--- config.mk ---
export PLATFORM = asap7
export DESIGN_NAME = speck_iter_core
export DESIGN_NICKNAME = d
export VERILOG_FILES = /design/src/rtl/speck_pkg.sv /design/src/rtl/speck_round.sv /design/src/rtl/speck_iter_core.sv
export SDC_FILE = /design/constraint.sdc
export NUM_CORES = 1
export LEC_CHECK = 0
export BUFFER_PORTS_ARGS = -buffer_cell BUFx2_ASAP7_75t_R
export CORE_ASPECT_RATIO = 0.6
export CORE_UTILIZATION = 59
export CORNER = TC
export CTS_CLUSTER_DIAMETER = 50
export CTS_CLUSTER_SIZE = 10
export DETAILED_ROUTE_END_ITERATION = 8
export GPL_TIMING_DRIVEN = 0
export PLACE_DENSITY = 0.83
export SYNTH_ARGS = -nofsm -noshare
export SYNTH_HDL_FRONTEND = slang
export SYNTH_SLANG_ARGS = --single-unit
--- constraint.sdc ---
# times in ps, capacitances in fF
create_clock -name clk -period 400 [get_ports clk]
set_clock_uncertainty 15 [all_clocks]
set_input_delay 40 -clock clk [delete_from_list [all_inputs] [get_ports clk]]
set_output_delay 40 -clock clk [all_outputs]
set_load 10 [all_outputs]
--- src/rtl/speck_pkg.sv ---
// Shared types and helpers for the iterative SPECK encryption engine.
// Holds the FSM state type, default rotate amounts and width-generic rotate functions.
package speck_pkg;

  typedef enum logic [1:0] {
    IDLE = 2'd0,
    RUN  = 2'd1,
    DONE = 2'd2
  } state_e;

  localparam int unsigned ALPHA_W16  = 7;
  localparam int unsigned BETA_W16   = 2;
  localparam int unsigned ALPHA_WIDE = 8;
  localparam int unsigned BETA_WIDE  = 3;

  localparam int unsigned MAX_W = 64;

  function automatic logic [MAX_W-1:0] word_mask(input int unsigned w);
    return (w >= MAX_W) ? {MAX_W{1'b1}} : ((64'd1 << w) - 64'd1);
  endfunction

  // Rotates the low w bits of v; bits above w are returned as zero. Requires s < w.
  function automatic logic [MAX_W-1:0] ror(input logic [MAX_W-1:0] v,
                                           input int unsigned w,
                                           input int unsigned s);
    logic [MAX_W-1:0] m;
    logic [MAX_W-1:0] vm;
    m  = word_mask(w);
    vm = v & m;
    return ((vm >> s) | (vm << (w - s))) & m;
  endfunction

  function automatic logic [MAX_W-1:0] rol(input logic [MAX_W-1:0] v,
                                           input int unsigned w,
                                           input int unsigned s);
    return ror(v, w, w - s);
  endfunction

endpackage

--- src/rtl/speck_round.sv ---
// One combinational SPECK round: x' = (ROR(x,ALPHA) + y) ^ k, y' = ROL(y,BETA) ^ x'.
// Reused for the key schedule with (l[0], k, rnd) in place of (x, y, k).
module speck_round
  import speck_pkg::*;
#(
  parameter int unsigned WORD_W = 16,
  parameter int unsigned ALPHA  = ALPHA_W16,
  parameter int unsigned BETA   = BETA_W16
) (
  input  logic [WORD_W-1:0] x_i,
  input  logic [WORD_W-1:0] y_i,
  input  logic [WORD_W-1:0] k_i,
  output logic [WORD_W-1:0] x_o,
  output logic [WORD_W-1:0] y_o
);

  logic [WORD_W-1:0] x_rot;
  logic [WORD_W-1:0] y_rot;

  assign x_rot = WORD_W'(ror(MAX_W'(x_i), WORD_W, ALPHA));
  assign y_rot = WORD_W'(rol(MAX_W'(y_i), WORD_W, BETA));

  // The add wraps modulo 2^WORD_W; the carry out is dropped by the result width.
  assign x_o = (x_rot + y_i) ^ k_i;
  assign y_o = y_rot ^ x_o;

endmodule

--- src/rtl/speck_iter_core.sv ---
// Iterative SPECK encryption engine: one round per clock, on-the-fly key schedule,
// valid/ready on both sides. Define SPECK_DEBUG_KEY_EN to expose dbg_round_key/dbg_round.
module speck_iter_core
  import speck_pkg::*;
#(
  parameter int unsigned WORD_W    = 16,
  parameter int unsigned KEY_WORDS = 4,
  parameter int unsigned ROUNDS    = 22,
  parameter int unsigned ALPHA     = ALPHA_W16,
  parameter int unsigned BETA      = BETA_W16
) (
  input  logic                          clk,
  input  logic                          rst_n,
  input  logic                          in_valid,
  output logic                          in_ready,
  input  logic [2*WORD_W-1:0]           in_block,
  input  logic [KEY_WORDS*WORD_W-1:0]   in_key,
  output logic                          out_valid,
  input  logic                          out_ready,
  output logic [2*WORD_W-1:0]           out_block
`ifdef SPECK_DEBUG_KEY_EN
  ,
  output logic [WORD_W-1:0]             dbg_round_key,
  output logic [$clog2(ROUNDS+1)-1:0]   dbg_round
`endif
);

  localparam int unsigned CNT_W = $clog2(ROUNDS + 1);
  localparam int unsigned L_N   = KEY_WORDS - 1;
  localparam logic [CNT_W-1:0] LAST_RND = CNT_W'(ROUNDS - 1);

  state_e                         state_q, state_d;
  logic [WORD_W-1:0]              x_q, x_d;
  logic [WORD_W-1:0]              y_q, y_d;
  logic [WORD_W-1:0]              k_q, k_d;
  logic [L_N-1:0][WORD_W-1:0]     l_q, l_d;
  logic [CNT_W-1:0]               rnd_q, rnd_d;
  logic                           in_ready_q, in_ready_d;
  logic                           out_valid_q, out_valid_d;
  logic [2*WORD_W-1:0]            out_block_q, out_block_d;

  logic [WORD_W-1:0]              x_nxt, y_nxt;
  logic [WORD_W-1:0]              l_new, k_nxt;
  logic [WORD_W-1:0]              rnd_ext;

  assign rnd_ext = WORD_W'(rnd_q);

  speck_round #(.WORD_W(WORD_W), .ALPHA(ALPHA), .BETA(BETA)) u_data_round (
    .x_i (x_q),
    .y_i (y_q),
    .k_i (k_q),
    .x_o (x_nxt),
    .y_o (y_nxt)
  );

  // The key schedule is the same round function with the counter as the "key".
  speck_round #(.WORD_W(WORD_W), .ALPHA(ALPHA), .BETA(BETA)) u_key_round (
    .x_i (l_q[0]),
    .y_i (k_q),
    .k_i (rnd_ext),
    .x_o (l_new),
    .y_o (k_nxt)
  );

  always_comb begin
    // NOTE: every _d starts as its _q so no path through this block can infer a latch.
    state_d     = state_q;
    x_d         = x_q;
    y_d         = y_q;
    k_d         = k_q;
    l_d         = l_q;
    rnd_d       = rnd_q;
    in_ready_d  = in_ready_q;
    out_valid_d = out_valid_q;
    out_block_d = out_block_q;

    case (state_q)
      IDLE: begin
        if (in_valid && in_ready_q) begin
          x_d = in_block[2*WORD_W-1:WORD_W];
          y_d = in_block[WORD_W-1:0];
          k_d = in_key[WORD_W-1:0];
          for (int i = 0; i < int'(L_N); i++) begin
            l_d[i] = in_key[(i+1)*WORD_W +: WORD_W];
          end
          rnd_d      = '0;
          in_ready_d = 1'b0;
          state_d    = RUN;
        end else begin
          in_ready_d = 1'b1;
        end
      end

      RUN: begin
        x_d = x_nxt;
        y_d = y_nxt;
        k_d = k_nxt;
        for (int i = 0; i < int'(L_N) - 1; i++) begin
          l_d[i] = l_q[i+1];
        end
        l_d[L_N-1] = l_new;
        rnd_d      = rnd_q + CNT_W'(1);
        if (rnd_q == LAST_RND) begin
          out_block_d = {x_nxt, y_nxt};
          out_valid_d = 1'b1;
          state_d     = DONE;
        end
      end

      DONE: begin
        if (out_ready) begin
          out_valid_d = 1'b0;
          in_ready_d  = 1'b1;
          state_d     = IDLE;
        end
      end

      default: begin
        state_d = IDLE;
      end
    endcase
  end

  // NOTE: all state uses non-blocking assignments; reset is sampled on the clock edge.
  always_ff @(posedge clk) begin
    if (!rst_n) begin
      state_q     <= IDLE;
      x_q         <= '0;
      y_q         <= '0;
      k_q         <= '0;
      l_q         <= '0;
      rnd_q       <= '0;
      in_ready_q  <= 1'b0;
      out_valid_q <= 1'b0;
      out_block_q <= '0;
    end else begin
      state_q     <= state_d;
      x_q         <= x_d;
      y_q         <= y_d;
      k_q         <= k_d;
      l_q         <= l_d;
      rnd_q       <= rnd_d;
      in_ready_q  <= in_ready_d;
      out_valid_q <= out_valid_d;
      out_block_q <= out_block_d;
    end
  end

  assign in_ready  = in_ready_q;
  assign out_valid = out_valid_q;
  assign out_block = out_block_q;

`ifdef SPECK_DEBUG_KEY_EN
  // The registers keep their last values after a block; report zero whenever idle.
  assign dbg_round_key = (state_q == IDLE) ? '0 : k_q;
  assign dbg_round     = (state_q == IDLE) ? '0 : rnd_q;
`endif

endmodule
== Word level (Yosys, flattened, before mapping) ==
Cells that the tools add are included.

* Output and inout bits: 34
* Input bits: 100
* Register bits: 137

* Muxes and demuxes: 20
* Bitwise gates (word level): 8
* $add $sub $neg: 3
* Reductions and logical operators: 10
* Equal/unequal tests: 6

{| class="wikitable"
|+ Operators with widths
! operator !! count
|-
| 16-bit case mux with 2 select lines || 3
|-
| 48-bit case mux with 2 select lines || 1
|-
| 16-bit 2-to-1 mux || 3
|-
| 48-bit 2-to-1 mux || 1
|-
| 16-bit XOR || 3
|-
| 16-bit adder || 2
|-
| 2-bit by 16-bit OR with 16-bit output || 2
|-
| 9-bit by 16-bit OR with 16-bit output || 2
|-
| 16-bit by 5-bit XOR with 16-bit output || 1
|-
| 5-bit case mux with 2 select lines || 1
|-
| 2-bit 2-to-1 mux || 3
|-
| 2-bit inequality test, second input constant || 3
|-
| 2-bit case mux with 3 select lines || 1
|-
| 2-bit AND reduction || 3
|-
| 3-bit AND reduction || 2
|-
| 2-bit nonzero test || 3
|-
| 5-bit by 1-bit adder with 5-bit output, second input constant || 1
|-
| 5-bit == test, second input constant || 1
|-
| 5-bit 2-to-1 mux || 1
|-
| 1-bit 2-to-1 mux || 4
|-
| 1-bit case mux with 2 select lines || 2
|-
| 2-bit by 1-bit == test with 1-bit output, second input constant || 1
|-
| 2-bit == test, second input constant || 1
|-
| 2-bit logical NOT || 1
|-
| 1-bit logical AND || 1
|}

== Longest topological paths before layout ==
Gate-level depths: netlist of run 1.

* Depth in word-level cells: 5
* Depth in mapped cells: 11
* Depth with buffers taken out: 10

== Hierarchy ==
A second synthesis of run 1 with hierarchy kept.

* Cells, all modules: 1149
* Area, all modules: 142.651 sq um

{| class="wikitable"
|+ Modules (own cells, without submodules)
! module !! times used !! cells an instance !! area an instance (sq um) !! sequential area each (sq um)
|-
| speck_iter_core || 1 || 859 || 104.218 || 39.949
|-
| speck_round || 2 || 145 || 19.216 || 0.000
|}

== Worst setup path after synthesis of run 1 ==
No wires, ideal clock.

* Kind: register to register
* Start: register k_q[0]
* End: register k_q[14]
* Buffers on the path: 1
* Arrival time: 336.9 ps
* Slack: 30.1 ps
* Clock period less this slack: 369.9 ps
* Setup time: 18.0 ps
* Stages on the path, launching flop included: 12
* Path through: DFFHQNx1 BUFx3 OR2x2 FAx1 INVx1 MAJx2 MAJx2 OA21x2 OA211x2 OA221x2 XNOR2x1 OA21x2

* Cells in the longest elaborated chain, start to end: 4

{| class="wikitable"
|+ Ends and longest elaborated chain
! element !! line !! RTL
|-
| start, declared || speck_iter_core.sv:35 || <nowiki>logic [WORD_W-1:0] k_q, k_d;</nowiki>
|-
| start signal, assigned || speck_iter_core.sv:140 || <nowiki>k_q <= k_d;</nowiki>
|-
| 16-bit adder || speck_round.sv:24 || <nowiki>assign x_o = (x_rot + y_i) ^ k_i;</nowiki>
|-
| 16-bit by 5-bit XOR with 16-bit output || speck_round.sv:24 ||
|-
| 16-bit XOR || speck_round.sv:25 || <nowiki>assign y_o = y_rot ^ x_o;</nowiki>
|-
| 16-bit case mux with 2 select lines || speck_iter_core.sv:77 || <nowiki>case (state_q)</nowiki>
|}

Every way passes these cells.
A chain may end at the register's enable or synchronous reset.

== Worst setup path in the final report of run 1 ==
* Start: register y_q[0]
* End: register out_block_q[12] (netlist: out_block[12])

* Cells in the longest elaborated chain, start to end: 3

{| class="wikitable"
|+ Ends and longest elaborated chain
! element !! line !! RTL
|-
| start, declared || speck_iter_core.sv:34 || <nowiki>logic [WORD_W-1:0] y_q, y_d;</nowiki>
|-
| start signal, assigned || speck_iter_core.sv:139 || <nowiki>y_q <= y_d;</nowiki>
|-
| 16-bit adder || speck_round.sv:24 ||
|-
| 16-bit XOR || speck_round.sv:24 ||
|-
| 16-bit XOR || speck_round.sv:25 ||
|-
| end signal, assigned || speck_iter_core.sv:145 || <nowiki>out_block_q <= out_block_d;</nowiki>
|-
| end, declared || speck_iter_core.sv:40 || <nowiki>logic [2*WORD_W-1:0] out_block_q, out_block_d;</nowiki>
|}

Every way passes these cells.

==> key figures, run 1 <==
Power
  – Internal power: 1.02 mW
  – Total Power: 1.47 mW
  – Psw: 0.451 mW
  – Sequential share of power: 0.340
  – Logic pwr share: 0.341
  – Static leakage: 144 nW
  – Worst vdd ir: 4220 µV
  – Sw Ratio: 0.307
  – Clock power share: 0.318
  – PwrDens: 9330 nW/µm²

Final layout
  – Share of cells above drive strength 1: 0.584
  – Design area: 157 µm²
  – Final Non-Filler Cells: ~1400
  – Final core occ: 0.728
  – Diodes inserted: 0
  – Area grow syn2layout: 21.4%
  – Number of nets in the layout: 1360

Placement
  – Final HPWL from detailed placement: 2590 µm
  – # placed instances: 1192
  – Post-DP Area: 142 µm²
  – Dpl ws: 5.62 ps
  – Final Wtd Congestion: ~0.62
  – IO buf count: 132

STA
  – Count of pins over their slew limit: 0
  – Hold Slack: 2.71 ps
  – Fmax achieved: roughly 2600 MHz
  – Final hold vios: 0
  – Worst slew margin: 0.670
  – RSZ-0062 raised after global routing: true
  – Setup violations, final: 0
  – Final worst slack: just under 9 ps
  – Final period util: 0.978
  – Slew @ Worst Pin: around 110 ps
  – Total negative setup slack: 0 ps
  – Final min period: 391 ps

Hold path
  – Tightest Hold Check Type: primary input to flip-flop

Clock network
  – CTS clock-pin slew for the worst setup and hold paths: 16 ps
  – H-tree lvl count: 4
  – Clock insertion delay at the later pin of the skew report: 87 ps
  – CTS Buffer Depth: 2
  – Root buf cell: BUFx4
  – Total clock sinks: 137
  – Number of buffers created by CTS: 17
  – CTS tree: done

Floorplan
  – Die Y: 13.5 µm
  – Die width: 21.1 µm
  – Std cell rows: 42
  – Core box area: 216 µm²
  – Starting Density: 0.600
  – IO Pins: 134
  – Die area: 285 µm²

Routing
  – Antenna-violating nets left: 0
  – DR WL M4: 703 µm
  – DR pass1 iterations: 4
  – DR DRC count: 0
  – Vias/cell: between 7 and 8
  – M3 WL: 1430 µm
  – Drt wl/cell: between 2 and 3 µm
  – 1st-iter DRT viols: roughly 360
  – Via Count: 10800
  – Total routed wire length on the M2 layer: about 1200 µm
  – Routed WL: roughly 3500 µm

Yosys
  – Area contributors post-synth: DFFHQNx1, XNOR2x2, OA211x2
  – Syn nets: ~1100
  – Yosys cell types: 34
  – Share of the synthesized area in the top cell type: 0.308
  – Syn Area/Cell: 0.133 µm²
  – Post-synth top cells: DFFHQNx1, NAND2x1, OA211x2, INVx1, XNOR2x2
  – Synth Cell Area: 130 µm²
  – Synth warnings: 1
  – Top FF cell, synth: DFFHQNx1
  – Register area share after synthesis: 0.308
  – Syn Inst Count: 976
  – Ys async rst share: 0
  – Synth area leader: DFFHQNx1
  – Yosys reg bits: 137
  – Most common cell in the netlist: DFFHQNx1

Setup path
  – CP bufs+invs: 1
  – Slowest stage delay, CP: 66 ps
  – Worst setup EP type: flip-flop
  – WP data arrival: about 460 ps
  – Worst Setup Start Kind: flip-flop
  – Critical-path cell list: OR2x2 -> FAx1 -> INVx1 -> MAJx2 -> OA21x2 -> OA31x2 -> OA31x2 -> XNOR2x2 -> XNOR2x2 -> OA21x2
  – Crit path max-delay family: compound AO/OA/AOI/OAI gates
  – Worst-path fanout max: 5
  – Crit path max-delay cell type: DFFHQNx1
  – Required time worst endpoint: 465 ps
  – Critical path class: flip-flop to flip-flop

Global routing
  – First-pass GRT wire length: 5130 µm
  – Global-route usage over all layers: 0.147
  – Largest net degree at the start of global routing: 17
  – Vias in the first global route: 9681
  – Grt total ovfl: 0

Run status
  – Outcome: finished, final reports clean

Job
  – Max cap viols: 0
==> path summary, 6_finish.rpt <==
check / startpoint / endpoint / slack [ps] / cells past startpoint
min reg2reg: l_q[44] / l_q[44] / 40 / 1
min: in_key[23] / l_q[7] / 3 / 5
max: y_q[0] / out_block[12] / 9 / 10
max reg2reg: y_q[0] / out_block[12] / 9 / 10
==> state kept, by name, summed over array words and instances, names as in the netlist <==
signal,cells
state_q,2
x_q,16
in_ready,1
out_block,32
out_valid,1
l_q,48
y_q,16
k_q,16
rnd_q,5
==> layer usage <==
layer	track usage	vias up
M7	0	-
M4	0.0818	141
M6	0.00323	2
M2	0.357	5635
M5	0.0331	8
M3	0.249	1093
M1	-	3936
==> cells in the final DEF, fill, tap and decap left out, types with 3 or more instances in the layout <==
| master | n |
|---|---|
| AND2x2 | 21 |
| AND3x1 | 9 |
| AND4x1 | 4 |
| AO21x1 | 28 |
| AO221x1 | 21 |
| AO22x1 | 8 |
| AO32x1 | 4 |
| AOI211x1 | 33 |
| AOI21x1 | 10 |
| BUFx10 | 17 |
| BUFx2 | 325 |
| BUFx24 | 3 |
| BUFx3 | 14 |
| BUFx4f | 5 |
| DFFHQNx1 | 136 |
| INVx1 | 95 |
| INVx3 | 3 |
| MAJx2 | 22 |
| NAND2x1 | 98 |
| NAND3x1 | 3 |
| NOR2x1 | 20 |
| OA211x2 | 96 |
| OA21x2 | 70 |
| OA22x2 | 20 |
| OAI21x1 | 9 |
| OAI22x1 | 9 |
| OR2x2 | 28 |
| OR3x1 | 26 |
| OR4x1 | 3 |
| OR5x1 | 3 |
| XNOR2x1 | 8 |
| XNOR2x2 | 72 |
| XOR2x2 | 35 |
==> what timing repair did <==
item | CTS | global route
endpoints found under the hold margin | 86 | 10
gates resized for setup | 0 | 1
endpoints found under the setup margin | 2 | 8
pin swaps | 0 | 3
setup buffers | 1 | 6
hold buffers | 114 | 10
==> power groups by stage <==
| stage | clock network, mW | registers [mW] | logic (mW) |
|---|---|---|---|
| 2_1_floorplan | 0 | 0.503 | 0.398 |
| 3_3_place_gp | 0 | 0.511 | 0.466 |
| 6_report | 0.467 | 0.500 | 0.501 |
| 5_1_grt | 0.480 | 0.501 | 0.517 |
| 3_5_place_dp | 0 | 0.511 | 0.469 |
| 4_1_cts | 0.465 | 0.499 | 0.491 |
==> cell families after synthesis <==
group | count (synthesis) | share of synthesized area
flops | 137 | 0.308
buf+inv | 172 | 0.0773
fa+ha+maj | 24 | 0.0254
compound gates | 313 | 0.298
simple gates | 215 | 0.148
xor+xnor | 115 | 0.143
==> layout make-up <==
class,instances,area (µm²)
multi-input combinational,667,79.7
inverter,95,4.16
clock buffer,27,5.54
timing repair buffer,263,19.3
clock inverter,5,0.452
buffer,77,5.86
fill,1044,58.8
tap,84,2.45
sequential,137,40.0
==> worst register-to-register path, stage by stage (launching register included) <==
cell	delay (ps)
DFFHQNx1	66
OR2x2	34
FAx1	28
INVx1	17
MAJx2	35
OA21x2	29
OA31x2	30
OA31x2	27
XNOR2x2	41
XNOR2x2	40
OA21x2	23
Power figures use the tool's default switching activity.
==> inputs of run 2 (changes only) <==
Settings changed: PLACE_DENSITY 0.83 to default, PLACE_DENSITY_LB_ADDON from default to 0.1, TNS_END_PERCENT from default to 10.
==> key figures, run 2 (synthesized netlist as in run 1, its figures left out) <==
Routing
  – M3 WL: around 1500 µm
  – Total routed wire length on the M2 layer: 1380 µm
  – Vias/cell: 7.93
  – 1st-iter DRT viols: roughly 250
  – Antenna-violating nets left: 0
  – DR pass1 iterations: 6
  – DR WL M4: 615 µm
  – Routed WL: 3560 µm
  – Drt wl/cell: 2.62 µm
  – Via Count: 10800
  – DR DRC count: 0

Setup path
  – WP data arrival: 464 ps
  – Critical path class: flip-flop to flip-flop
  – Required time worst endpoint: 464 ps
  – Crit-path most repeated cell: MAJx2
  – CP bufs+invs: 2
  – Crit path max-delay family: compound AO/OA/AOI/OAI gates
  – R2R Setup Slk: -0.09 ps
  – Worst Setup Start Kind: flip-flop
  – Critical-path cell list: BUFx6f -> OR2x2 -> FAx1 -> INVx1 -> MAJx2 -> MAJx2 -> OA21x2 -> OAI21x1 -> XNOR2x2 -> OA22x2 -> OA211x2
  – Worst setup EP type: flip-flop
  – Slowest stage delay, CP: about 53 ps
  – Crit path max-delay cell type: DFFHQNx1
  – Worst-path fanout max: 4

STA
  – Hold Slack: between 1 and 1.5 ps
  – Slew @ Worst Pin: 107 ps
  – Worst slew margin: 0.665
  – Setup violations, final: 1
  – Final hold vios: 0
  – Final period util: 1.00
  – Final min period: roughly 400 ps
  – Final worst slack: -0.0922 ps
  – RSZ-0062 raised after global routing: true
  – Fmax achieved: 2500 MHz
  – Count of pins over their slew limit: 0

Global routing
  – First-pass GRT wire length: ~5100 µm
  – Grt total ovfl: 0
  – Largest net degree at the start of global routing: 17
  – Vias in the first global route: 9292
  – Global-route usage over all layers: 0.148

Final layout
  – Most common cell after layout, fill and taps aside: BUFx2
  – Largest register by flop count: l_q
  – Number of nets in the layout: 1364
  – Share of cells above drive strength 1: 0.584
  – Area grow syn2layout: 21.9%
  – Diodes inserted: 0
  – Filler instances: 1074
  – Final Non-Filler Cells: 1359
  – Commonest cells after routing, fill and taps aside: BUFx2, DFFHQNx1, NAND2x1
  – Max FFs per register: 48

Clock network
  – CTS Buffer Depth: 2
  – CTS clock-pin slew for the worst setup and hold paths: 17 ps
  – Number of buffers created by CTS: 17
  – H-tree lvl count: 4
  – Root buf cell: BUFx4
  – Clock insertion delay at the later pin of the skew report: 87 ps
  – CTS tree: done
  – Total clock sinks: 137

Hold path
  – Tightest Hold Check Type: primary input to flip-flop

Placement
  – Final HPWL from detailed placement: roughly 2600 µm
  – IO buf count: 132
  – # placed instances: 1192
  – Final Wtd Congestion: 0.614

Power
  – PwrDens: 9270 nW/µm²
  – Worst vdd ir: 3870 µV
  – Static leakage: 144 nW

Floorplan
  – Die area: 285 µm²
  – Starting Density: 0.600
  – Std cell rows: 42
  – Die width: 21.1 µm
  – IO Pins: 134
  – Die Y: approximately 13 µm
  – Core box area: ~220 µm²

Run status
  – Violated checks: negative setup slack
  – Outcome: complete, but fails checks

Job
  – Max cap viols: 0
## run 2: cell count changes in the layout (fill, tap and decap cells not counted), sizes merged
| cell | previous run | this run |
|---|---|---|
| INV | 100 | 101 |
| CKINVDC | 0 | 2 |
| BUF | 367 | 368 |
## run 2: stage by stage
stage	utilization	total power, mW	area, µm²	setup slack, ps	setup TNS [ps]
6_report	0.731	1.46	158	-0.0922	-0.0922
4_1_cts	0.721	1.45	156	0.896	0
3_3_place_gp	0.656	0.979	142	6.02	0
5_1_grt	0.731	1.49	158	-5.37	-13.7
2_1_floorplan	-	0.901	130	30.1	0
3_5_place_dp	0.656	0.982	142	4.10	0
## run 2: final timing paths
| check | startpoint | endpoint | depth (start not counted) |
|---|---|---|---|
| hold reg to reg | l_q[46] | l_q[46] | 1 |
| setup / recovery | k_q[0] | l_q[42] | 11 |
| setup reg to reg | k_q[0] | l_q[42] | 11 |
| hold / removal | in_key[39] | l_q[23] | 5 |
## run 2: power breakdown
| group | switching (mW) | total, mW | internal, mW |
|---|---|---|---|
| Clock | 0.186 | 0.461 | 0.275 |
| Combinational | 0.237 | 0.504 | 0.268 |
| Sequential | 0.0409 | 0.499 | 0.458 |
## run 2: what timing repair did
| item | 4_1_cts | 5_1_grt |
|---|---|---|
| hold buffers | 108 | 19 |
| hold endpoints to repair | 86 | 19 |
| pin swaps | 0 | 7 |
| setup buffers | 1 | 7 |
| endpoints found under the setup margin | 2 | 8 |
| gates cloned | 0 | 0 |
| resized for setup | 0 | 1 |
## run 2: cell type report
| cell class | count | area (µm²) | area share |
|---|---|---|---|
| Buffer | 77 | 5.92 | 0.0375 |
| Sequential cell | 137 | 39.9 | 0.253 |
| Inverter | 95 | 4.16 | 0.0263 |
| Multi-Input combinational cell | 667 | 79.7 | 0.504 |
| Timing Repair Buffer | 267 | 19.6 | 0.124 |
| Clock buffer | 24 | 5.04 | 0.0319 |
| Tap cell | 84 | 2.45 | 0.0155 |
| Clock inverter | 8 | 1.22 | 0.00775 |
## run 2: per-layer routing
layer	share of wire	global-route usage
M2	0.39	0.384
M7	0	0
M6	0	0
M4	0.17	0.0660
M3	0.41	0.244
M5	0.028	0.0325
## run 2: tightest hold or removal path: stages
cell and delay (ps):
BUFx2 15, BUFx2 18, NAND2x1 10, OA211x2 24
AOI211x1 10
==> inputs of run 3 (changes only) <==
--- a/config.mk
+++ b/config.mk
@@ -7,5 +7,5 @@
 export LEC_CHECK = 0
 export BUFFER_PORTS_ARGS = -buffer_cell BUFx2_ASAP7_75t_R
-export CORE_ASPECT_RATIO = 0.6
+export CORE_ASPECT_RATIO = 0.7
 export CORE_UTILIZATION = 59
 export CORNER = TC
--- a/constraint.sdc
+++ b/constraint.sdc
@@ -4,3 +4,3 @@
 set_input_delay 40 -clock clk [delete_from_list [all_inputs] [get_ports clk]]
 set_output_delay 40 -clock clk [all_outputs]
-set_load 10 [all_outputs]
+set_load 1 [all_outputs]
==> key figures, run 3 (synthesized netlist as in run 1, its figures left out) <==
Setup path
  – Worst Setup Start Kind: flip-flop
  – Worst-path fanout max: 5
  – Worst setup EP type: flip-flop
  – Critical path class: flip-flop to flip-flop
  – WP data arrival: 458 ps
  – Required time worst endpoint: 465 ps
  – R2R Setup Slk: 7 ps
  – Reg2Reg Depth: 10

Routing
  – Routed WL: 3460 µm
  – Drt wl/cell: 2.56 µm
  – Via Count: 10600
  – Vias/cell: 7.84
  – DR DRC count: 0
  – 1st-iter DRT viols: 320
  – Antenna-violating nets left: 0
  – DR pass1 iterations: 4

Floorplan
  – Die Y: 14.4 µm
  – IO Pins: 134
  – Std cell rows: 45
  – Starting Density: 0.604
  – Core box area: 215 µm²
  – Die area: ~280 µm²
  – Die width: 19.7 µm

Clock network
  – CTS Buffer Depth: 2
  – H-tree lvl count: 4
  – Root buf cell: BUFx4
  – Total clock sinks: between 100 and 150
  – CTS clock-pin slew for the worst setup and hold paths: 17 ps
  – Number of buffers created by CTS: 17
  – Clock insertion delay at the later pin of the skew report: 87 ps
  – CTS tree: done

Final layout
  – Commonest cells after routing, fill and taps aside: BUFx2, DFFHQNx1, NAND2x1
  – Number of nets in the layout: 1352
  – Filler instances: 1106
  – Diodes inserted: 0
  – Max FFs per register: 48
  – Share of cells above drive strength 1: 0.581
  – Final core occ: 0.736
  – Area grow syn2layout: 21.9%
  – Most common cell after layout, fill and taps aside: BUFx2
  – Largest register by flop count: l_q

Global routing
  – Routing usage on M4: 0.0696
  – First-pass GRT wire length: 5050 µm
  – Grt total ovfl: 0
  – Global-route usage over all layers: 0.145
  – Largest net degree at the start of global routing: 17
  – Busiest grt layer: M2
  – Vias in the first global route: 9330
  – M3 Use GR: 0.246
  – M2 Usage GRT: 0.362

Placement
  – Final Wtd Congestion: between 0.6 and 0.7
  – IO buf count: 132
  – Final HPWL from detailed placement: 2580 µm

STA
  – RSZ-0062 raised after global routing: true
  – Count of pins over their slew limit: 0
  – Final period util: 0.983
  – Slew @ Worst Pin: 111 ps
  – Final hold vios: 0
  – Hold Slack: 1.93 ps
  – Fmax achieved: 2540 MHz
  – Final min period: a little under 400 ps
  – Worst slew margin: 0.652
  – Setup violations, final: 0

Power
  – PwrDens: 9420 nW/µm²
  – Worst vdd ir: 3670 µV
  – Static leakage: 144 nW

Hold path
  – Tightest Hold Check Type: primary input to flip-flop
  – Hold path depth: 5

Run status
  – Outcome: finished, final reports clean

Job
  – Max cap viols: 0
## run 3: changes by cell type in the layout (fill, tap and decap cells not counted)
cell | previous run | this run
BUFx4f | 1 | 2
INVx5 | 4 | 3
INVx8 | 0 | 1
CKINVDCx6p67 | 1 | 0
BUFx3 | 14 | 12
DFFHQNx2 | 0 | 1
BUFx10 | 19 | 16
INVx6 | 0 | 1
BUFx2 | 328 | 317
BUFx24 | 2 | 4
CKINVDCx5p33 | 1 | 3
DFFHQNx1 | 137 | 136
INVx3 | 2 | 1
## run 3: where the power goes
group,switching (mW),total (mW),internal [mW]
combinational,0.231,0.497,0.266
clock,0.194,0.492,0.298
sequential,0.0409,0.499,0.458
total,0.466,1.49,1.02
## run 3: stage by stage
step | cell area (µm²) | cells | TNS [ps] | total power, mW | setup slack (ps)
floorplan | 130 | 976 | 0 | 0.900 | 30.1
global placement | 142 | 1198 | 0 | 0.976 | 8.77
detailed placement | 142 | 1198 | 0 | 0.978 | 5.17
CTS | 156 | 1332 | 0 | 1.48 | 3.15
global route | 158 | 1353 | -3.92 | 1.52 | -1.38
finish | 158 | 1353 | 0 | 1.49 | 6.81
## run 3: path summary, 6_finish.rpt
kind,start,to
worst max register to register,y_q[0],out_block[12]
worst min-delay path,in_key[7],k_q[7]
worst max-delay path,y_q[0],out_block[12]
worst min register to register,l_q[46],l_q[46]
## run 3: repair_timing
item	CTS	global route
setup buffers	1	5
endpoints found under the hold margin	86	16
resized for setup	0	2
endpoints found under the setup margin	2	7
pin swaps	0	4
hold buffers	101	16
## run 3: per-layer routing
| layer | part of all wire | routed length [µm] |
|---|---|---|
| M2 | 0.38 | 1320 |
| M3 | 0.42 | 1450 |
| M4 | 0.17 | 585 |
| M5 | 0.031 | 106 |
| M6 | 0 | 0 |
| M7 | 0 | 0 |
## run 3: area by class of cell
cell class	count	area, µm²	area share
Clock buffer	23	5.35	0.0339
Tap cell	90	2.62	0.0166
Inverter	95	4.16	0.0263
Clock inverter	9	1.60	0.0102
Sequential cell	137	40.0	0.253
Buffer	77	5.92	0.0375
Timing Repair Buffer	255	18.7	0.118
Multi-Input combinational cell	667	79.7	0.504
## run 3: worst max-delay path, stage by stage, from the launching register on
cell,delay (ps)
DFFHQNx1,66
OR2x2,33
FAx1,31
INVx1,17
MAJx2,36
OA21x2,28
OA31x2,29
OA31x2,27
XNOR2x2,41
XNOR2x2,40
OA21x2,23
